This run uses the IHP SG13G2 PDK with a modified .lib file. The gates' delay, capacitance and power values were changed, so the results differ from those of the original IHP SG13G2. The other PDK files (.lef, .gds, wire RC) are unchanged.

[src/rtl/adc_sample_decimator.sv]
// Offset-binary ADC front end: converts to two's complement and boxcar-averages
// 2^R valid samples per output. Optional rail-code detection under ADC_SAT_DETECT_EN.
module adc_sample_decimator #(
  parameter  int DATA_WIDTH     = 12,
  parameter  int MAX_LOG2_RATIO = 4,
  localparam int ACC_WIDTH      = DATA_WIDTH + MAX_LOG2_RATIO,
  localparam int RW             = $clog2(MAX_LOG2_RATIO + 1)
) (
  input  logic                  clk,
  input  logic                  rst,
  input  logic                  in_valid,
  input  logic [DATA_WIDTH-1:0] in_data,
  input  logic [RW-1:0]         log2_ratio,
  output logic                  out_valid,
  output logic [DATA_WIDTH-1:0] out_data,
  output logic                  out_clip
);

  logic signed [DATA_WIDTH-1:0]     s;
  logic signed [ACC_WIDTH-1:0]      s_ext;
  logic signed [ACC_WIDTH-1:0]      acc;
  logic signed [ACC_WIDTH-1:0]      sum;
  logic        [DATA_WIDTH-1:0]     avg;
  logic        [MAX_LOG2_RATIO-1:0] cnt;
  logic        [MAX_LOG2_RATIO-1:0] cnt_last;
  logic        [RW-1:0]             r_l;
  logic        [RW-1:0]             r_clamp;
  logic        [RW-1:0]             r_eff;
  logic                             first;
  logic                             window_end;

  // NOTE: every always_comb output is assigned on every path, so no latches are inferred.
  always_comb begin
    s        = {~in_data[DATA_WIDTH-1], in_data[DATA_WIDTH-2:0]};
    s_ext    = {{MAX_LOG2_RATIO{s[DATA_WIDTH-1]}}, s};
    r_clamp  = (log2_ratio > RW'(MAX_LOG2_RATIO)) ? RW'(MAX_LOG2_RATIO) : log2_ratio;
    first    = (cnt == '0);
    // The first sample of a window already uses the ratio it is about to latch.
    r_eff    = first ? r_clamp : r_l;
    cnt_last = ~({MAX_LOG2_RATIO{1'b1}} << r_eff);
    window_end = in_valid && (cnt == cnt_last);
    sum      = acc + s_ext;
    avg      = DATA_WIDTH'(sum >>> r_eff);
  end

  // NOTE: sequential state uses non-blocking assignments so all registers update together.
  always_ff @(posedge clk) begin
    if (rst) begin
      out_valid <= 1'b0;
      out_data  <= '0;
      acc       <= '0;
      cnt       <= '0;
      r_l       <= '0;
    end else begin
      out_valid <= 1'b0;
      if (in_valid) begin
        if (first) r_l <= r_clamp;
        if (window_end) begin
          out_data  <= avg;
          out_valid <= 1'b1;
          acc       <= '0;
          cnt       <= '0;
        end else begin
          acc <= sum;
          cnt <= cnt + 1'b1;
        end
      end
    end
  end

`ifdef ADC_SAT_DETECT_EN
  logic rail;
  logic clip_flag;

  assign rail = (in_data == '0) || (in_data == '1);

  // Sticky per-window flag; out_clip snapshots it alongside out_data.
  always_ff @(posedge clk) begin
    if (rst) begin
      clip_flag <= 1'b0;
      out_clip  <= 1'b0;
    end else if (in_valid) begin
      if (window_end) begin
        out_clip  <= clip_flag | rail;
        clip_flag <= 1'b0;
      end else begin
        clip_flag <= clip_flag | rail;
      end
    end
  end
`else
  assign out_clip = 1'b0;
`endif

endmodule

[config.mk]
export PLATFORM = ihp-sg13g2
export DESIGN_NAME = adc_sample_decimator
export DESIGN_NICKNAME = d
export VERILOG_FILES = /design/src/rtl/adc_sample_decimator.sv
export SDC_FILE = /design/constraint.sdc
export NUM_CORES = 1
export LEC_CHECK = 0
export ABC_AREA = 0
export BUFFER_PORTS_ARGS = -buffer_cell sg13g2_buf_2
export CAP_MARGIN = 10
export CORE_UTILIZATION = 60
export CTS_BUF_LIST = sg13g2_buf_4 sg13g2_buf_8 sg13g2_buf_16
export DETAILED_ROUTE_END_ITERATION = 8
export LIB_FILES = /design/modified/sg13g2_stdcell_typ_1p20V_25C.lib
export PLACE_DENSITY_LB_ADDON = 0.2
export SYNTH_ARGS = -nofsm -noshare
export SYNTH_HDL_FRONTEND = slang
export SYNTH_SLANG_ARGS = --single-unit
[constraint.sdc]
create_clock -name clk -period 3.3 [get_ports clk]
set_input_delay 0.33 -clock clk [delete_from_list [all_inputs] [get_ports clk]]
set_output_delay 0.33 -clock clk [all_outputs]
set_load 0.01 [all_outputs]
[ihp-sg13g2_excerpts/config.mk]
# Excerpt of ihp-sg13g2/config.mk
# The design's config.mk overrides what is set with ?=.
export DONT_USE_CELLS += \
sg13g2_lgcp_1 \
sg13g2_sighold \
sg13g2_slgcp_1 \
sg13g2_dfrbp_2
export IO_PLACER_V ?= Metal2
export IO_PLACER_H ?= Metal3
export MIN_ROUTING_LAYER    ?= Metal2
export MAX_ROUTING_LAYER    ?= Metal5
[ihp-sg13g2_excerpts/tech.lef]
# Excerpt of ihp-sg13g2/lef/sg13g2_tech.lef
LAYER Metal1
  TYPE ROUTING ;
  DIRECTION HORIZONTAL ;
  PITCH 0.42 ;
  WIDTH 0.16 ;
END Metal1
LAYER Metal2
  TYPE ROUTING ;
  DIRECTION VERTICAL ;
  PITCH 0.48 ;
  WIDTH 0.20 ;
END Metal2
LAYER Metal3
  TYPE ROUTING ;
  DIRECTION HORIZONTAL ;
  PITCH 0.42 ;
  WIDTH 0.20 ;
END Metal3
LAYER Metal4
  TYPE ROUTING ;
  DIRECTION VERTICAL ;
  PITCH 0.48 ;
  WIDTH 0.20 ;
END Metal4
LAYER Metal5
  TYPE ROUTING ;
  DIRECTION HORIZONTAL ;
  PITCH 0.42 ;
  WIDTH 0.20 ;
END Metal5
# Excerpt of ihp-sg13g2/lef/sg13g2_stdcell.lef
SITE CoreSite
  CLASS CORE ;
  SIZE 0.48 BY 3.78 ;
END CoreSite
[ihp-sg13g2_excerpts/setRC.tcl]
# Excerpt of ihp-sg13g2/setRC.tcl
# Resistance in kohm and capacitance in pF, per um of wire. Final timing uses extracted values instead.
set_layer_rc -layer Metal2 -resistance 2.53519E-03 -capacitance 1.69121E-04
set_layer_rc -layer Metal3 -resistance 1.54329E-03 -capacitance 1.82832E-04
set_layer_rc -layer Metal4 -resistance 6.31424E-04 -capacitance 1.66454E-04
set_layer_rc -layer Metal5 -resistance 6.84051E-04 -capacitance 8.57431E-05
set_wire_rc -signal -resistance 2.07259E-03 -capacitance 1.73072E-04
set_wire_rc -clock -resistance 2.48603E-03 -capacitance 1.44812E-04
[ihp-sg13g2_excerpts/modified/cells.lib]
/* modified .lib (not the original values) */
/* Excerpt of the modified library that the flow read. It holds, for a selection of cell families,
   the type with the most total area after synthesis (run 1). It also covers part of the worst setup
   path after layout (run 1). Delay tables are given for some arcs of that path, cut to the rows and
   columns near its slews and loads. Where several tables fit an arc's edges, the slowest sets its
   delay; tables that set no delay on this path are left out. The other tables are samples, cut to
   their first index points. Other cells, attributes and tables are omitted. */
/* /design/modified/sg13g2_stdcell_typ_1p20V_25C.lib (modified) */
library (sg13g2_stdcell_typ_1p20V_25C) {
  delay_model : table_lookup;
  capacitive_load_unit (1,pf);
  leakage_power_unit : "1pW";
  time_unit : "1ns";
  voltage_unit : "1V";
  input_threshold_pct_fall : 50;
  input_threshold_pct_rise : 50;
  nom_voltage : 1.2;
  output_threshold_pct_fall : 50;
  output_threshold_pct_rise : 50;
  slew_lower_threshold_pct_fall : 20;
  slew_lower_threshold_pct_rise : 20;
  slew_upper_threshold_pct_fall : 80;
  slew_upper_threshold_pct_rise : 80;
  power_lut_template (POWER_7x7ds1) {
    variable_1 : input_transition_time;
    variable_2 : total_output_net_capacitance;
  }
  lu_table_template (TIMING_DELAY_7x7ds1) {
    variable_1 : input_net_transition;
    variable_2 : total_output_net_capacitance;
  }
  power_lut_template (passive_POWER_7x1ds1) {
    variable_1 : input_transition_time;
  }
  cell (sg13g2_a22oi_1) {
    area : 10.8486;
    cell_leakage_power : 338.831;
    pin (Y) {
      direction : "output";
      function : "!((A1*A2)+(B1*B2))";
      timing () {
        related_pin : "A1";
        timing_sense : negative_unate;
        timing_type : combinational;
        when : "(A2 * B1)";
        cell_fall (TIMING_DELAY_7x7ds1) {
          index_1 ("0.174, 0.3294");
          index_2 ("0.001, 0.0234, 0.039");
          values ( \
            "0.143735, 0.326487, 0.427582", \
            "0.186494, 0.415437, 0.53284" \
          );
        }
      }
    }
    pin (A1) {
      direction : "input";
      capacitance : 0.00273118;
    }
    pin (A2) {
      direction : "input";
      capacitance : 0.00272421;
    }
    pin (B1) {
      direction : "input";
      capacitance : 0.00267333;
    }
    pin (B2) {
      direction : "input";
      capacitance : 0.00265354;
    }
  }
  cell (sg13g2_and2_1) {
    area : 9.072;
    cell_leakage_power : 331.64;
    pin (X) {
      direction : "output";
      function : "(A*B)";
    }
    pin (A) {
      direction : "input";
      capacitance : 0.00211032;
    }
    pin (B) {
      direction : "input";
      capacitance : 0.00210498;
    }
  }
  cell (sg13g2_and3_1) {
    area : 12.7008;
    pin (X) {
      direction : "output";
      function : "(A*B*C)";
      timing () {
        related_pin : "B";
        timing_sense : positive_unate;
        timing_type : combinational;
        cell_rise (TIMING_DELAY_7x7ds1) {
          index_1 ("0.0186, 0.0966, 0.174");
          index_2 ("0.001, 0.0234, 0.039");
          values ( \
            "0.134783, 0.237418, 0.297401", \
            "0.176502, 0.280118, 0.340151", \
            "0.207476, 0.313356, 0.373524" \
          );
        }
      }
    }
    pin (A) {
      direction : "input";
      capacitance : 0.00210465;
    }
    pin (B) {
      direction : "input";
      capacitance : 0.00208696;
    }
    pin (C) {
      direction : "input";
      capacitance : 0.00209366;
    }
  }
  cell (sg13g2_buf_2) {
    area : 9.072;
    pin (X) {
      direction : "output";
      function : "A";
      timing () {
        related_pin : "A";
        timing_sense : positive_unate;
        timing_type : combinational;
        cell_rise (TIMING_DELAY_7x7ds1) {
          index_1 ("0.0966, 0.174");
          index_2 ("0.001, 0.0468");
          values ( \
            "0.0981838, 0.172959", \
            "0.12362, 0.19995" \
          );
        }
      }
    }
    pin (A) {
      direction : "input";
      capacitance : 0.00188587;
    }
  }
  cell (sg13g2_buf_4) {
    area : 14.5152;
    cell_leakage_power : 620.731;
    pin (X) {
      direction : "output";
      function : "A";
    }
    pin (A) {
      direction : "input";
      capacitance : 0.00266555;
    }
  }
  cell (sg13g2_dfrbpq_1) {
    area : 48.9888;
    cell_leakage_power : 888.298;
    pin (Q) {
      direction : "output";
      function : "IQ";
      timing () {
        related_pin : "CLK";
        timing_sense : non_unate;
        timing_type : rising_edge;
        cell_rise (TIMING_DELAY_7x7ds1) {
          index_1 ("0.0186, 0.0966");
          index_2 ("0.0234, 0.039");
          values ( \
            "0.427603, 0.511203", \
            "0.501225, 0.585049" \
          );
        }
      }
    }
    pin (CLK) {
      direction : "input";
      capacitance : 0.00210496;
      internal_power () {
        rise_power (passive_POWER_7x1ds1) {
          index_1 ("0.0186, 0.0966");
          values ( \
            "0.00651761, 0.00628969" \
          );
        }
      }
    }
    pin (D) {
      direction : "input";
      capacitance : 0.00107891;
    }
    pin (RESET_B) {
      direction : "input";
      capacitance : 0.00386586;
    }
    ff (IQ,IQN) {
      clear : "RESET_B'";
      clocked_on : "CLK";
      next_state : "D";
    }
  }
  cell (sg13g2_inv_1) {
    area : 5.4432;
    cell_leakage_power : 124.746;
    pin (Y) {
      direction : "output";
      function : "!(A)";
      timing () {
        related_pin : "A";
        timing_sense : negative_unate;
        timing_type : combinational;
        cell_rise (TIMING_DELAY_7x7ds1) {
          index_1 ("0.0186, 0.0966, 0.174");
          index_2 ("0.001, 0.0234, 0.039");
          values ( \
            "0.0368108, 0.151965, 0.229365", \
            "0.0713018, 0.228008, 0.308492", \
            "0.0885321, 0.288244, 0.378114" \
          );
        }
      }
    }
    pin (A) {
      direction : "input";
      capacitance : 0.00209324;
    }
  }
  cell (sg13g2_mux2_1) {
    area : 18.144;
    pin (X) {
      direction : "output";
      function : "(!S*A0)+(S*A1)";
      timing () {
        related_pin : "A1";
        timing_sense : positive_unate;
        timing_type : combinational;
        cell_fall (TIMING_DELAY_7x7ds1) {
          index_1 ("0.0186, 0.0966");
          index_2 ("0.001, 0.0234");
          values ( \
            "0.100873, 0.178639", \
            "0.133822, 0.212614" \
          );
        }
      }
    }
    pin (A0) {
      direction : "input";
      capacitance : 0.00272494;
    }
    pin (A1) {
      direction : "input";
      capacitance : 0.00282692;
    }
    pin (S) {
      direction : "input";
      capacitance : 0.0049493;
    }
  }
  cell (sg13g2_mux4_1) {
    area : 38.1024;
    cell_leakage_power : 1050.84;
    pin (X) {
      direction : "output";
      function : "(A0*(!S0*!S1))+(A1*(S0*!S1))+(A2*(!S0*S1))+(A3*(S0*S1))";
    }
    pin (A0) {
      direction : "input";
      capacitance : 0.00272675;
    }
    pin (A1) {
      direction : "input";
      capacitance : 0.00270455;
    }
    pin (A2) {
      direction : "input";
      capacitance : 0.00272543;
    }
    pin (A3) {
      direction : "input";
      capacitance : 0.00278595;
    }
    pin (S0) {
      direction : "input";
      capacitance : 0.0080838;
    }
    pin (S1) {
      direction : "input";
      capacitance : 0.00491769;
    }
  }
  cell (sg13g2_nand2_1) {
    area : 7.2576;
    cell_leakage_power : 90.9951;
    pin (Y) {
      direction : "output";
      function : "!(A*B)";
      timing () {
        related_pin : "A";
        timing_sense : negative_unate;
        timing_type : combinational;
        cell_rise (TIMING_DELAY_7x7ds1) {
          index_1 ("0.0186, 0.0966, 0.174");
          index_2 ("0.001, 0.0234, 0.039");
          values ( \
            "0.0281703, 0.107707, 0.161319", \
            "0.0541949, 0.160596, 0.216121", \
            "0.0671823, 0.202502, 0.264658" \
          );
        }
      }
    }
    pin (A) {
      direction : "input";
      capacitance : 0.00210673;
    }
    pin (B) {
      direction : "input";
      capacitance : 0.00217403;
    }
  }
  cell (sg13g2_nor2_1) {
    area : 7.2576;
    cell_leakage_power : 121.068;
    pin (Y) {
      direction : "output";
      function : "!(A+B)";
      internal_power () {
        related_pin : "B";
        rise_power (POWER_7x7ds1) {
          index_1 ("0.0186, 0.0966, 0.174");
          index_2 ("0.001, 0.0234");
          values ( \
            "0.00152439, 0.00180951", \
            "0.00146746, 0.00163666", \
            "0.00157262, 0.00162156" \
          );
        }
      }
    }
    pin (A) {
      direction : "input";
      capacitance : 0.0026758;
    }
    pin (B) {
      direction : "input";
      capacitance : 0.00256877;
    }
  }
  cell (sg13g2_nor3_1) {
    area : 9.072;
    pin (Y) {
      direction : "output";
      function : "!(A+B+C)";
      timing () {
        related_pin : "B";
        timing_sense : negative_unate;
        timing_type : combinational;
        cell_fall (TIMING_DELAY_7x7ds1) {
          index_1 ("0.0966, 0.174, 0.3294");
          index_2 ("0.001, 0.0234");
          values ( \
            "0.105508, 0.234488", \
            "0.135633, 0.30154", \
            "0.175702, 0.402532" \
          );
        }
      }
    }
    pin (A) {
      direction : "input";
      capacitance : 0.00264966;
    }
    pin (B) {
      direction : "input";
      capacitance : 0.00265959;
    }
    pin (C) {
      direction : "input";
      capacitance : 0.00255091;
    }
  }
  cell (sg13g2_o21ai_1) {
    area : 9.072;
    cell_leakage_power : 139.304;
    pin (Y) {
      direction : "output";
      function : "!((A1+A2)*B1)";
      timing () {
        related_pin : "A1";
        timing_sense : negative_unate;
        timing_type : combinational;
        cell_rise (TIMING_DELAY_7x7ds1) {
          index_1 ("0.174, 0.3294");
          index_2 ("0.001, 0.0234");
          values ( \
            "0.148049, 0.368895", \
            "0.182234, 0.434877" \
          );
        }
      }
      internal_power () {
        related_pin : "B1";
        rise_power (POWER_7x7ds1) {
          index_1 ("0.0186, 0.0966");
          index_2 ("0.001, 0.0234");
          values ( \
            "0.00169162, 0.0022046", \
            "0.00153842, 0.00196884" \
          );
        }
      }
    }
    pin (A1) {
      direction : "input";
      capacitance : 0.00256238;
    }
    pin (A2) {
      direction : "input";
      capacitance : 0.00253886;
    }
    pin (B1) {
      direction : "input";
      capacitance : 0.00243932;
    }
  }
  cell (sg13g2_or2_1) {
    area : 9.072;
    cell_leakage_power : 164.3;
    pin (X) {
      direction : "output";
      function : "(A+B)";
    }
    pin (A) {
      direction : "input";
      capacitance : 0.00180219;
    }
    pin (B) {
      direction : "input";
      capacitance : 0.0016769;
    }
  }
  cell (sg13g2_or4_1) {
    area : 14.5152;
    pin (X) {
      direction : "output";
      function : "(A+B+C+D)";
      timing () {
        related_pin : "B";
        timing_sense : positive_unate;
        timing_type : combinational;
        cell_fall (TIMING_DELAY_7x7ds1) {
          index_1 ("0.0186, 0.0966");
          index_2 ("0.001, 0.0234");
          values ( \
            "0.195831, 0.289719", \
            "0.224479, 0.318536" \
          );
        }
      }
    }
    pin (A) {
      direction : "input";
      capacitance : 0.00188913;
    }
    pin (B) {
      direction : "input";
      capacitance : 0.00182292;
    }
    pin (C) {
      direction : "input";
      capacitance : 0.001799;
    }
    pin (D) {
      direction : "input";
      capacitance : 0.00173907;
    }
  }
  cell (sg13g2_tiehi) {
    area : 7.2576;
    cell_leakage_power : 120.197;
    pin (L_HI) {
      direction : "output";
      function : "1";
    }
  }
  cell (sg13g2_xnor2_1) {
    area : 14.5152;
    cell_leakage_power : 257.092;
    pin (Y) {
      direction : "output";
      function : "!(A^B)";
    }
    pin (A) {
      direction : "input";
      capacitance : 0.00494718;
    }
    pin (B) {
      direction : "input";
      capacitance : 0.00447771;
    }
  }
  cell (sg13g2_xor2_1) {
    area : 14.5152;
    pin (X) {
      direction : "output";
      function : "(A^B)";
      timing () {
        related_pin : "B";
        timing_sense : positive_unate;
        timing_type : combinational;
        when : "!A";
        cell_fall (TIMING_DELAY_7x7ds1) {
          index_1 ("0.0966, 0.174, 0.3294");
          index_2 ("0.001, 0.0234, 0.039");
          values ( \
            "0.123396, 0.191987, 0.231029", \
            "0.146776, 0.217094, 0.256603", \
            "0.179924, 0.253673, 0.293257" \
          );
        }
      }
    }
    pin (A) {
      direction : "input";
      capacitance : 0.00505584;
    }
    pin (B) {
      direction : "input";
      capacitance : 0.00451934;
    }
  }
}
The following results are with the modified .lib, not the original.
# Word-level counts from Yosys, hierarchy flattened

Index checks and enable logic that the tools add are counted.

Add/subtract/negate cells: 2
Multiply operators: 0
Div/mod/pow operators: 0
Order comparisons: 1
Eq/ne operators: 1
Shift operators: 2
Muxes and demuxes: 5
Bitwise logic cells: 3
Reductions and logical operators: 4

Operator list:

| kind                                                              | number |
|---|---|
| 16-bit by 12-bit adder with 16-bit output                         | 1 |
| 16-bit 2-to-1 mux                                                 | 1 |
| 16-bit by 3-bit >>> shifter with 12-bit output                    | 1 |
| 3-bit 2-to-1 mux                                                  | 2 |
| 4-bit by 1-bit adder with 4-bit output, second input constant     | 1 |
| 4-bit == test                                                     | 1 |
| 4-bit zero test                                                   | 1 |
| 4-bit 2-to-1 mux                                                  | 1 |
| 4-bit NOT                                                         | 1 |
| 4-bit by 3-bit << shifter with 4-bit output, first input constant | 1 |
| 3-bit > comparator, second input constant                         | 1 |
| 1-bit NOT                                                         | 2 |
| 2-bit AND reduction                                               | 1 |
| 2-bit OR reduction                                                | 1 |
| 1-bit logical AND                                                 | 1 |
| 1-bit 2-to-1 mux                                                  | 1 |

Bits in registers: 36
Bits in latches: 0
Bits in writable memories: 0
Bits in read-only memories: 0
Output and inout port bits: 14
Memories: 0

# Longest topological paths before layout

Gate-level depths: netlist (run 1).

Depth after elaboration: 8
Depth in mapped cells: 15
Depth with buffers taken out: 10

# Worst setup path after synthesis (run 1)

Ideal clock, no wire load.

Kind: flip-flop to flip-flop
Start: register cnt[3]
End: register out_data[4]
Library setup time: 255 ps
Data arrival time: 2372 ps
Required time: 3045 ps
Setup slack: 673 ps
Cell stages (with the launch flop): 15
Period minus slack after synthesis: 2627 ps
Cells stage by stage: dfrbpq_1 -> nor4_2 -> buf_4 -> mux2_1 -> nor3_1 -> a21oi_1 -> or3_1 -> a221oi_1 -> buf_2 -> nor2b_1 -> buf_4 -> and2_1 -> buf_1 -> a22oi_1 -> o21ai_1

Word-level cells in the longest chain between the ends: 7
Elaborated cells between the ends (all ways): 8
Classes of those cells: eq/ne: 1; shift: 2; mux: 1; bitwise: 1; reduce/logical: 3

RTL lines:

| what                                        | line | source |
|---|---|---|
| from (decl)                                 | 24   | `logic [MAX_LOG2_RATIO-1:0] cnt;` |
| from (signal assigned)                      | 65   | `cnt <= cnt + 1'b1;` |
| 4-bit zero test                             | 37   | `first = (cnt == '0);` |
| 3-bit 2-to-1 mux                            | -    |  |
| 4-bit by 3-bit << shifter with 4-bit output | 40   | `cnt_last = ~({MAX_LOG2_RATIO{1'b1}} << r_eff);` |
| 4-bit NOT                                   | 40   |  |
| 4-bit == test                               | 41   | `window_end = in_valid && (cnt == cnt_last);` |
| 1-bit logical AND                           | 41   |  |
| 2-bit AND reduction (no source line)        | -    |  |
| to (signal assigned)                        | 59   | `out_data <= avg;` |
| to (decl)                                   | 15   | `output logic [DATA_WIDTH-1:0] out_data,` |

Parallel ways exist; a longest one is shown, timed or not.
A chain may end at the register's enable or synchronous reset.

# Final worst setup path (run 1)

Start: register acc[1]
End: register out_data[3]

Word-level cells in the longest chain between the ends: 2

RTL lines:

| what                                           | line | source |
|---|---|---|
| from (decl)                                    | 21   | `logic signed [ACC_WIDTH-1:0] acc;` |
| from (signal assigned)                         | 64   | `acc <= sum;` |
| 16-bit by 12-bit adder with 16-bit output      | 42   | `sum = acc + s_ext;` |
| 16-bit by 3-bit >>> shifter with 12-bit output | 43   | `avg = DATA_WIDTH'(sum >>> r_eff);` |

No other way between the ends.

# The excerpt's cells in the synthesized netlist (run 1)

Cells by type:

| library cell                  | number | total area (um^2) |
|---|---|---|
| dfrbpq_1                      | 36     | 1763.6 |
| nor2_1                        | 57     | 413.7 |
| o21ai_1                       | 44     | 399.2 |
| buf_4                         | 19     | 275.8 |
| a22oi_1                       | 25     | 271.2 |
| nand2_1                       | 37     | 268.5 |
| mux4_1                        | 6      | 228.6 |
| mux2_1                        | 12     | 217.7 |
| xnor2_1                       | 15     | 217.7 |
| nor3_1                        | 23     | 208.7 |
| xor2_1                        | 10     | 145.2 |
| and2_1                        | 15     | 136.1 |
| inv_1                         | 16     | 87.1 |
| buf_2                         | 9      | 81.6 |
| and3_1                        | 5      | 63.5 |
| or2_1                         | 7      | 63.5 |
| or4_1                         | 2      | 29.0 |
| tiehi                         | 1      | 7.3 |
| types not in the excerpt (20) | 153    | 1674.7 |
| total                         | 492    | 6552.7 |

# Cell delays on the worst setup path of the routed design (run 1)

Loads are pin plus wire capacitance. Wire resistance can move a delay away from a plain table lookup.

Kind: flip-flop to flip-flop
Clock arrival at the launching flip-flop: 0.2273 ns

Arcs:

| library cell | arc      | transitions  | input wire delay (ns) | slew at the input (ns) | load capacitance (pF) | arc delay (ns) |
|---|---|---|---|---|---|---|
| dfrbpq_1     | CLK to Q | rise to rise | 0.0000                | 0.0458                 | 0.0246                | 0.4594 |
| a22oi_1      | A1 to Y  | rise to fall | 0.0003                | 0.2038                 | 0.0190                | 0.3055 |
| o21ai_1      | A1 to Y  | fall to rise | 0.0002                | 0.2363                 | 0.0044                | 0.1972 |
| buf_2        | A to X   | rise to rise | 0.0000                | 0.1302                 | 0.0196                | 0.1396 |
| and3_1       | B to X   | rise to rise | 0.0005                | 0.0556                 | 0.0267                | 0.2704 |
| nor3_1       | B to Y   | rise to fall | 0.0002                | 0.1652                 | 0.0034                | 0.1499 |
| or4_1        | B to X   | fall to fall | 0.0000                | 0.0954                 | 0.0192                | 0.3001 |
| xor2_1       | B to X   | fall to fall | 0.0002                | 0.1047                 | 0.0197                | 0.1830 |
| a21o_1       | A2 to X  | fall to fall | 0.0004                | 0.1518                 | 0.0037                | 0.2313 |
| mux2_1       | A1 to X  | fall to fall | 0.0000                | 0.0455                 | 0.0095                | 0.1418 |
| a221oi_1     | A2 to Y  | fall to rise | 0.0001                | 0.0545                 | 0.0094                | 0.3097 |
| nor3_1       | B to Y   | rise to fall | 0.0001                | 0.2710                 | 0.0022                | 0.1712 |

Data arrival time: 3.0885 ns
Required time: 3.2437 ns
Setup slack: 0.1552 ns

The following results are with the modified .lib, not the original.
==> key figures, run 1 <==
Run status
  – Status: completed

Synth
  – Largest cells by area after synthesis: dfrbpq_1, nor2_1, o21ai_1
  – Mapped Area: 6550 um^2
  – Register area share after synthesis: 26.9%
  – Compound-gate portion of the synthesized area: 19.1%
  – Synth area leader: dfrbpq_1
  – Netlist cell types: 38
  – YS warnings: 1
  – Synth Register Bits: 36
  – Share of the synthesized area in the top cell type: 26.9%
  – Post-Syn Instances: 492
  – Post-synth top flop: dfrbpq_1
  – Fraction of synthesized cell area in xor and xnor cells: 5.54%
  – Simple-gate share of the synthesized area: 28.9%
  – Mux cell area share after synthesis: 6.81%
  – Post-Syn Area per Cell: 13.3 um^2
  – Combinational family with the most area after synthesis: simple AND/OR/NAND/NOR gates

Power and ir drop
  – Seq pwr share: 42.6%
  – Psw: 353 uW
  – Pleak: 0.497 uW
  – Internal: 593 uW
  – PD cells: 136 nW/um^2
  – Maximum vdd drop: 1.97 mV
  – Sw Ratio: 37.3%
  – Tot Pwr: 947 uW
  – Comb pwr share: 41.2%
  – Clock power share: 16.2%

Setup path
  – Worst path max stage delay: 0.46 ns
  – CP Data Required Time: 3.24 ns
  – FF-to-FF Start: acc[1]$_SDFFE_PP0P_
  – Worst path most repeated cell: nor3_1
  – Critical Path Start: acc[1]$_SDFFE_PP0P_
  – Crit path max-delay family: compound AO/OA/AOI/OAI gates
  – Crit path cell chain: a22oi_1, o21ai_1, buf_2, and3_1, nor3_1, or4_1, xor2_1, a21o_1, mux2_1, a221oi_1, nor3_1
  – Crit path buf inv count: 1
  – Crit path DAT: 3.09 ns
  – Worst Setup Start Kind: flop
  – Critical path type: flop to flop
  – Crit. End Element: flop
  – CP max FO: 6
  – CP max stage cell: dfrbpq_1

Detailed routing
  – Final wirelength: 12.9 mm
  – Vias/cell: 6.38
  – Router iterations before antenna repair: 5
  – Initial DRC Count: 310
  – WL/cell: 22.9 um
  – Drc violations: 0
  – Antenna viol nets, final: 0
  – Via count: 3,596

Layout
  – Multi-input logic area: 3970 um^2
  – Commonest non-fill, non-tap cell in the layout: nor2_1
  – Layout area overhead: 5.90%
  – Final Net Count: 580
  – Fillers: 591
  – Antenna diodes: 0
  – Commonest cells after routing, fill and taps aside: nor2_1, buf_1, o21ai_1
  – Reg area: 1760 um^2
  – Share of cells above drive strength 1: 11.3%

Floorplanning
  – Row count: 27
  – Core area: 10,600 um^2
  – Die area: 19,500 um^2
  – Initial core utilization: 61.6%
  – Die H: 140 um
  – Well tap count: 0
  – Io pins: 32
  – Die width: 140 um

Worst hold path
  – Hold path start: rst
  – Worst min path class: input pin to flop

CTS
  – CTS Buffer Depth: 2
  – Num Clock Sinks: 36
  – Worst-Skew Late Latency: 0.23 ns
  – CTS Buf Count: 9
  – H-tree levels: 3
  – Root buffer cell: buf_4
  – CTS tree: done
  – Clock transition at the registers of the reported paths: 0.05 ns

Global route
  – First-pass GRT wire length: 20.7 mm
  – Total GRT Usage: 9.17%
  – Largest net degree at the start of global routing: 9
  – Antenna violations before repair: 0
  – Total gr overflow: 0
  – Number of global-route vias before repair: 3,349

STA
  – Max-slew headroom: 84.1%
  – Worst Max-Slew Pin Slew: 0.398 ns
  – Final Max Tran Viols: 0
  – Unrepaired setup endpoints after global routing: no
  – Crit path time final: 3.14 ns
  – TNS Setup: 0 ns
  – Max-fanout violation count: 0
  – Fmax: 318 MHz
  – Crit share post-route: 95.3%
  – Clk_skew: 0.00782 ns
  – Final hold viol count: 0
  – # setup viols final: 0

Placement
  – HPWL Detailed: 10.2 mm
  – GPL Wtd Cong: 0.499
  – Number of port buffers: 30

Job
  – # Max-Cap Violations: 0
per-stage QoR:
stage / area (um^2) / hold WS, ns / util, % / setup slack (ns) / instances
after floorplan: 6810 / 0.514 / - / 0.673 / 527
after global placement: 6680 / 0.475 / 62.8 / 0.116 / 541
after detailed placement: 6680 / 0.483 / 62.8 / 0.0185 / 541
after CTS: 6850 / 0.477 / 64.4 / 0.0685 / 556
after global routing: 6940 / 0.482 / 65.3 / 0.00611 / 564
final: 6940 / 0.482 / 65.3 / 0.155 / 564
worst reg2reg max path, stage by stage (launching register included):
cell,delay [ns]
dfrbpq_1,0.46
a22oi_1,0.31
o21ai_1,0.20
buf_2,0.14
and3_1,0.27
nor3_1,0.15
or4_1,0.30
xor2_1,0.18
a21o_1,0.23
mux2_1,0.14
a221oi_1,0.31
nor3_1,0.17
metal layers:
metal / wire length, um / track usage (%)
Metal2: 6600 / 23.6
Metal3: 5710 / 14.2
Metal4: 612 / 0.0719
Metal5: 6 / 0
power groups by stage:
stage | combinational (uW) | clock, uW | sequential (uW)
floorplan | 299 | 0 | 398
global placement | 363 | 0 | 405
detailed placement | 373 | 0 | 407
CTS | 376 | 160 | 403
global route | 438 | 179 | 407
finish | 390 | 153 | 403
path summary, 6_finish.rpt:
kind,end,slack (ns),depth (start not counted)
hold / removal,out_data[2]$_SDFFE_PP0P_,0.48,4
hold reg to reg,out_data[2]$_SDFFE_PP0P_,0.50,2
setup reg to reg,out_data[3]$_SDFFE_PP0P_,0.16,11
setup / recovery,out_data[3]$_SDFFE_PP0P_,0.16,11
final cells by class:
class	instances	share of cell area [%]
timing repair buffer	85	9.83
clock buffer	9	1.88
inverter	17	1.44
tie	37	3.87
sequential	36	25.4
multi-input combinational	376	57.3
clock inverter	4	0.314
cells in the mapped netlist, types with 9 or more instances:
cell type,count
buf_4,19
nand3_1,18
and2_1,15
xnor2_1,15
o21ai_1,44
buf_2,9
a21oi_1,28
mux2_1,12
xor2_1,10
a22oi_1,25
nor2_1,57
inv_1,16
nor3_1,23
dfrbpq_1,36
buf_1,25
a221oi_1,12
nand2b_1,9
a21o_1,11
nand2_1,37
registers in the layout, indices dropped and copies added (netlist names):
register / cells
r_l: 3
out_data: 12
out_valid: 1
acc: 16
cnt: 4
repair_timing:
item,CTS,global route
setup endpoints to repair,1,16
pin swaps,1,5
setup buffers,2,8
gates resized for setup,0,5
hold buffers,0,0
logic make-up after synthesis:
kind of cell    Yosys count
xor+xnor                 25
other cells               2
simple gates            212
mux                      18
flops                    36
compound gates          121
buf+inv                  78
Note: power is estimated with default switching activity, not from simulation.
==> run 2: changes to the inputs <==
--- a/config.mk
+++ b/config.mk
@@ -13,6 +13,7 @@
 export DETAILED_ROUTE_END_ITERATION = 8
 export LIB_FILES = /design/modified/sg13g2_stdcell_typ_1p20V_25C.lib
 export PLACE_DENSITY_LB_ADDON = 0.2
+export REMOVE_ABC_BUFFERS = 1
 export SYNTH_ARGS = -nofsm -noshare
 export SYNTH_HDL_FRONTEND = slang
 export SYNTH_SLANG_ARGS = --single-unit
The following results are with the modified .lib, not the original.
==> run 2 against run 1 <==
Against the previous run:
- first-iteration DRC count decreased by 8.4%
- maximum frequency is 1.8% higher
- sequential cell count unchanged
- sequential power hardly changed
- wire length fell by 0.77%
- sequential share of layout area is 0.13 points higher
==> key figures, run 2 (synthesis results as in run 1) <==
Run status
  – Status: completed

Layout
  – Commonest cells after routing, fill and taps aside: nor2_1, buf_1, o21ai_1
  – Commonest non-fill, non-tap cell in the layout: nor2_1
  – Share of cells above drive strength 1: 10.9% (-0.47 points)
  – Layout area overhead: 5.48%
  – Final Util: 65.0% (-0.26 points)
  – Antenna diodes: 0 (unchanged)
  – Max reg flops: 16 (unchanged)
  – Top reg by flops: acc
  – Final Net Count: 577 (-0.52%)
  – Cell Count, Final, Fillers Out: 561 (-0.53%)
  – Regs by FF count: acc: 16 flops, out_data: 12 flops, cnt: 4 flops
  – Fillers: 606 (+2.5%)

STA
  – Min Hold Slack: 0.316 ns (-0.166 ns)
  – Clk_skew: 0.0117 ns (+0.00383 ns)
  – Final hold viol count: 0 (unchanged)
  – # setup viols final: 0 (unchanged)
  – Final Max Tran Viols: 0 (unchanged)
  – Worst Max-Slew Pin Slew: 0.453 ns (+0.0547 ns)
  – Max-fanout violation count: 0 (unchanged)
  – Fmax: 324 MHz (+1.8%)
  – Crit share post-route: 93.6% (-1.7 points)
  – Crit path time final: 3.09 ns (-0.0546 ns)
  – Max-slew headroom: 81.9% (-2.2 points)

Power and ir drop
  – Tot Pwr: 948 uW (about the same)
  – Pleak: 0.499 uW (+0.41%)
  – Psw: 357 uW (+0.95%)
  – Sw Ratio: 37.7% (+0.32 points)
  – Comb pwr share: 40.4% (-0.8 points)
  – Clock power share: 17.2% (+1.0 points)
  – PD cells: 137 nW/um^2 (+0.48%)
  – Seq pwr share: 42.5% (about the same)
  – Internal: 590 uW (-0.43%)
  – Maximum vdd drop: 1.57 mV (-20%)

Detailed routing
  – Final wirelength: 12.8 mm (-0.77%)
  – Router iterations before antenna repair: 4 (-1)
  – Drc violations: 0 (unchanged)
  – WL/cell: 22.9 um (-0.24%)
  – Via count: 3,554 (-1.2%)
  – Initial DRC Count: 284 (-8.4%)
  – Antenna viol nets, final: 0 (unchanged)
  – Vias/cell: 6.34 (-0.64%)

Setup path
  – CP Data Required Time: 3.30 ns (+0.06 ns)
  – Crit path DAT: 3.09 ns (about the same)
  – Worst Setup Start Kind: flop
  – Critical path type: flop to flop
  – Worst R2R Path Depth: 12 (+1)
  – CP max FO: 5 (-1)
  – Crit. End Element: flop

CTS
  – CTS tree: done
  – CTS Buf Count: 9 (unchanged)
  – # hold bufs at CTS: 0 (unchanged)
  – H-tree levels: 3 (unchanged)
  – Worst-Skew Late Latency: 0.23 ns (about the same)
  – Root buffer cell: buf_4
  – Clock transition at the registers of the reported paths: 0.05 ns (about the same)
  – Num Clock Sinks: 36 (unchanged)
  – CTS Buffer Depth: 2 (unchanged)

Placement
  – Dpl cells: 540 (-0.18%)
  – GPL Wtd Cong: 0.455 (-8.8%)
  – Number of port buffers: 30 (unchanged)
  – HPWL Detailed: 10.1 mm (-1.2%)

Worst hold path
  – Worst min path class: input pin to flop
  – Hold path depth: 2 (-2)

Floorplanning
  – Die width: 140 um (unchanged)
  – Initial core utilization: 61.6% (unchanged)
  – Well tap count: 0 (unchanged)
  – Die area: 19,500 um^2 (unchanged)
  – Io pins: 32 (unchanged)
  – Core area: 10,600 um^2 (unchanged)
  – Die H: 140 um (unchanged)
  – Row count: 27 (unchanged)

Global route
  – Largest net degree at the start of global routing: 9 (unchanged)
  – First-pass GRT wire length: 20.5 mm (-1.1%)
  – Antenna violations before repair: 0 (unchanged)
  – Number of global-route vias before repair: 3,386 (+1.1%)
  – Total gr overflow: 0 (unchanged)
  – Total GRT Usage: 9.17% (about the same)

Job
  – # Max-Cap Violations: 0 (unchanged)
run 2: cell count changes in the layout (fill, tap and decap cells not counted):
cell      before  now
a21o_1        10   11
a21o_2         2    1
a21oi_1       28   27
a21oi_2        0    1
buf_2         36   33
dfrbpq_1      36   35
dfrbpq_2       0    1
inv_1         19   20
inv_4          1    0
run 2: power by group through the flow:
stage          logic, uW  clock network, uW  registers [uW]
2_1_floorplan        248                  0             412
3_3_place_gp         359                  0             406
3_5_place_dp         368                  0             407
4_1_cts              369                172             403
5_1_grt              431                190             407
6_report             382                163             402
run 2: path summary, 6_finish.rpt:
path | from | endpoint | slack (ns)
worst min register to register | out_data[2]$_SDFFE_PP0P_ | out_data[2]$_SDFFE_PP0P_ | 0.50
worst max register to register | cnt[3]$_SDFFE_PP0P_ | out_data[6]$_SDFFE_PP0P_ | 0.21
worst min-delay path | rst | acc[2]$_SDFFE_PP0P_ | 0.32
worst max-delay path | cnt[3]$_SDFFE_PP0P_ | out_data[6]$_SDFFE_PP0P_ | 0.21
run 2: cell type report:
type	count	area [um^2]	area share, %
tie	37	269	3.88
inverter	17	94.3	1.36
timing repair buffer	82	655	9.48
sequential	36	1770	25.5
clock buffer	9	131	1.89
multi-input combinational	376	3980	57.5
clock inverter	4	21.8	0.315
run 2: routing by layer:
layer | track usage (%) | wire length (um) | share of wire [%] | vias up
Metal1 | - | - | - | 1839
Metal2 | 23.7 | 6360 | 50 | 1597
Metal4 | 0.0240 | 846 | 6.6 | 2
Metal3 | 14.1 | 5580 | 44 | 116
Metal5 | 0 | 39 | 0.30 | -
run 2: what timing repair did:
action                     4_1_cts  5_1_grt
setup endpoints to repair        0       27
setup buffers                    0        8
resized for setup                0        4
run 2: per-stage QoR:
step | setup slack (ns) | setup TNS, ns | cell area (um^2)
floorplan | -0.834 | -15.22 | 6080
global placement | 0.296 | 0 | 6670
detailed placement | 0.145 | 0 | 6670
CTS | 0.0914 | 0 | 6820
global route | -0.0603 | -0.270 | 6910
finish | 0.210 | 0 | 6910
run 2: critical path, stage by stage (launching register included):
cell,delay (ns)
dfrbpq_1,0.41
nor4_2,0.39
buf_1,0.15
buf_1,0.09
mux2_1,0.18
nand3_1,0.16
nor3_2,0.19
nor4_1,0.20
nor4_2,0.36
or4_1,0.20
nand4_1,0.18
o21ai_1,0.17
a21o_1,0.20
==> run 3: changes to the inputs <==
--- a/config.mk
+++ b/config.mk
@@ -11,9 +11,11 @@
 export CORE_UTILIZATION = 60
 export CTS_BUF_LIST = sg13g2_buf_4 sg13g2_buf_8 sg13g2_buf_16
 export DETAILED_ROUTE_END_ITERATION = 8
+export GPL_TIMING_DRIVEN = 0
 export LIB_FILES = /design/modified/sg13g2_stdcell_typ_1p20V_25C.lib
 export PLACE_DENSITY_LB_ADDON = 0.2
 export REMOVE_ABC_BUFFERS = 1
+export SKIP_CTS_REPAIR_TIMING = 1
 export SYNTH_ARGS = -nofsm -noshare
 export SYNTH_HDL_FRONTEND = slang
 export SYNTH_SLANG_ARGS = --single-unit
==> constraint.sdc (replaced) <==
create_clock -name clk -period 3 [get_ports clk]
set_input_delay 0.3 -clock clk [delete_from_list [all_inputs] [get_ports clk]]
set_output_delay 0.3 -clock clk [all_outputs]
set_load 0.01 [all_outputs]
The following results are with the modified .lib, not the original.
==> run 3 against run 2 <==
Against the previous run:
- the flow now finishes with violations (negative setup slack)
- critical path depth up 2
- clock power up 9%
- via count up 16%
- worst setup slack worse by 0.36 ns
- cell count up 10%
- sequential power up 11%
- global-route usage up 0.43 points
- largest cell class unchanged
==> key figures, run 3 (synthesis results as in run 1) <==
Setup path
  – Crit. End Element: flop
  – CP max FO: 7 (+2)
  – Worst setup path endpoint: out_data[6]$_SDFFE_PP0P_
  – Critical path type: flop to flop
  – Worst path max stage delay: 0.42 ns (about the same)
  – R2R Setup Slk: -0.15 ns (-0.36 ns)
  – Reg-to-reg endpoint: out_data[6]$_SDFFE_PP0P_
  – CP max stage cell: dfrbpq_2
  – CP Data Required Time: 2.99 ns (-0.31 ns)
  – Worst path most repeated cell: nor4_2
  – Crit path DAT: 3.14 ns (+0.05 ns)
  – FF-to-FF Start: cnt[0]$_SDFFE_PP0P_
  – Critical Path Start: cnt[0]$_SDFFE_PP0P_
  – Worst R2R Path Depth: 14 (+2)
  – Crit path cell chain: nor4_2, buf_2, buf_8, mux2_1, buf_8, buf_16, nand3_1, nor3_2, nor4_2, nor4_2, or4_1, nand4_1, o21ai_1, a21o_1
  – Worst Setup Start Kind: flop

Layout
  – Commonest non-fill, non-tap cell in the layout: buf_1
  – Final Net Count: 635 (+10%)
  – Antenna diodes: 0 (unchanged)
  – Regs by FF count: acc: 16 flops, out_data: 12 flops, cnt: 4 flops
  – Share of cells above drive strength 1: 18.9% (+8.0 points)
  – Max reg flops: 16 (unchanged)
  – Layout area overhead: 16.7%
  – Top reg by flops: acc
  – Fillers: 509 (-16%)
  – Commonest cells after routing, fill and taps aside: buf_1, nor2_1, o21ai_1
  – Final Util: 71.9% (+6.9 points)

Floorplanning
  – Die width: 140 um (unchanged)
  – Core area: 10,600 um^2 (unchanged)
  – Die H: 140 um (unchanged)
  – Initial core utilization: 61.6% (unchanged)
  – Io pins: 32 (unchanged)
  – Row count: 27 (unchanged)
  – Well tap count: 0 (unchanged)
  – Die area: 19,500 um^2 (unchanged)

STA
  – Clk_skew: 0.0121 ns (+0.000471 ns)
  – Max-slew headroom: 83.1% (+1.1 points)
  – Unrepaired setup endpoints after global routing: yes
  – Crit path time final: 3.15 ns (+0.0606 ns)
  – Fmax: 317 MHz (-1.9%)
  – Max-fanout violation count: 0 (unchanged)
  – Setup ws final: -0.151 ns (-0.361 ns)
  – Crit share post-route: 105% (+11 points)
  – Final hold viol count: 0 (unchanged)
  – TNS Setup: -0.702 ns (-0.702 ns)
  – # setup viols final: 11 (+11)
  – Worst Max-Slew Pin Slew: 0.425 ns (-0.0280 ns)
  – Min Hold Slack: 0.479 ns (+0.164 ns)
  – Final Max Tran Viols: 0 (unchanged)

Power and ir drop
  – Maximum vdd drop: 3.00 mV (+91%)
  – Pleak: 0.450 uW (-9.8%)
  – PD cells: 148 nW/um^2 (+7.7%)

Detailed routing
  – Wire length on Metal2: 7.69 mm (+21%)
  – Length of routed Metal3 wiring: 6.41 mm (+15%)
  – WL/cell: 25.4 um (+11%)
  – Via count: 4,116 (+16%)
  – Metal4 WL post-DR: 1.62 mm (+91%)
  – Vias/cell: 6.65 (+5.0%)
  – Drc violations: 0 (unchanged)
  – Router iterations before antenna repair: 5 (+1)
  – DR top layer: Metal5
  – Final wirelength: 15.7 mm (+23%)
  – Antenna viol nets, final: 0 (unchanged)
  – Initial DRC Count: 457 (+61%)

CTS
  – Clock transition at the registers of the reported paths: 0.04 ns (about the same)
  – H-tree levels: 3 (unchanged)
  – Worst-Skew Late Latency: 0.23 ns (about the same)
  – Root buffer cell: buf_4
  – Num Clock Sinks: 36 (unchanged)
  – CTS tree: done
  – CTS Buf Count: 9 (unchanged)
  – CTS Buffer Depth: 2 (unchanged)

Placement
  – Number of port buffers: 30 (unchanged)
  – GPL Wtd Cong: 0.456 (+0.31%)
  – HPWL Detailed: 10.5 mm (+4.2%)

Global route
  – Number of global-route vias before repair: 3,492 (+3.1%)
  – Largest net degree at the start of global routing: 9 (unchanged)
  – Total GRT Usage: 9.60% (+0.43 points)
  – Antenna violations before repair: 0 (unchanged)
  – Total gr overflow: 0 (unchanged)
  – First-pass GRT wire length: 21.5 mm (+5.0%)

Job
  – # Max-Cap Violations: 0 (unchanged)

Run status
  – Status: complete, but fails checks
  – Failing checks: negative setup slack

Worst hold path
  – Worst min path class: input pin to flop
-- run 3: power by group --
part / switching (uW) / internal (uW)
clock network: 109 / 68.3
registers: 24.0 / 421
logic: 305 / 200
total: 438 / 690
-- run 3: through the flow --
stage / setup slack (ns) / std cells / power [uW] / instance area (um^2)
floorplan: -1.13 / 466 / 726 / 6080
global placement: -2.81 / 496 / 828 / 6350
detailed placement: -1.02 / 534 / 855 / 6630
CTS: -1.05 / 547 / 1030 / 6780
global route: -0.285 / 619 / 1210 / 7650
finish: -0.151 / 619 / 1130 / 7650
-- run 3: worst min path at each step --
stage                             start                        to  depth (start not counted)
6_report                       in_valid       r_l[2]$_SDFFE_PP0P_                          3
5_1_grt                        in_valid       r_l[2]$_SDFFE_PP0P_                          3
4_1_cts                        in_valid       r_l[2]$_SDFFE_PP0P_                          3
3_5_place_dp   out_data[2]$_SDFFE_PP0P_  out_data[2]$_SDFFE_PP0P_                          2
3_3_place_gp   out_data[7]$_SDFFE_PP0P_  out_data[7]$_SDFFE_PP0P_                          2
2_1_floorplan                       rst       acc[1]$_SDFFE_PP0P_                          1
-- run 3: final cells by class --
class / count / area, um^2 / area share (%)
multi-input cells: 376 / 4080 / 53.4
flip-flops and latches: 36 / 1780 / 23.3
repair buffers: 140 / 1260 / 16.5
tie cells: 37 / 269 / 3.51
clock buffers: 9 / 131 / 1.71
inverters: 17 / 96.2 / 1.26
clock inverters: 4 / 21.8 / 0.285
-- run 3: critical path, delay by kind of cell, from the launching register on --
family          cells  cell delay (ns)
flops               1             0.42
simple gates        7             1.50
mux                 1             0.12
compound gates      2             0.40
buf+inv             4             0.45
-- run 3: layer usage --
layer   vias up  global-route usage, %
Metal1     1955                      -
Metal2     1867                   24.3
Metal3      292                   14.9
Metal4        2                  0.455
Metal5        -                      0
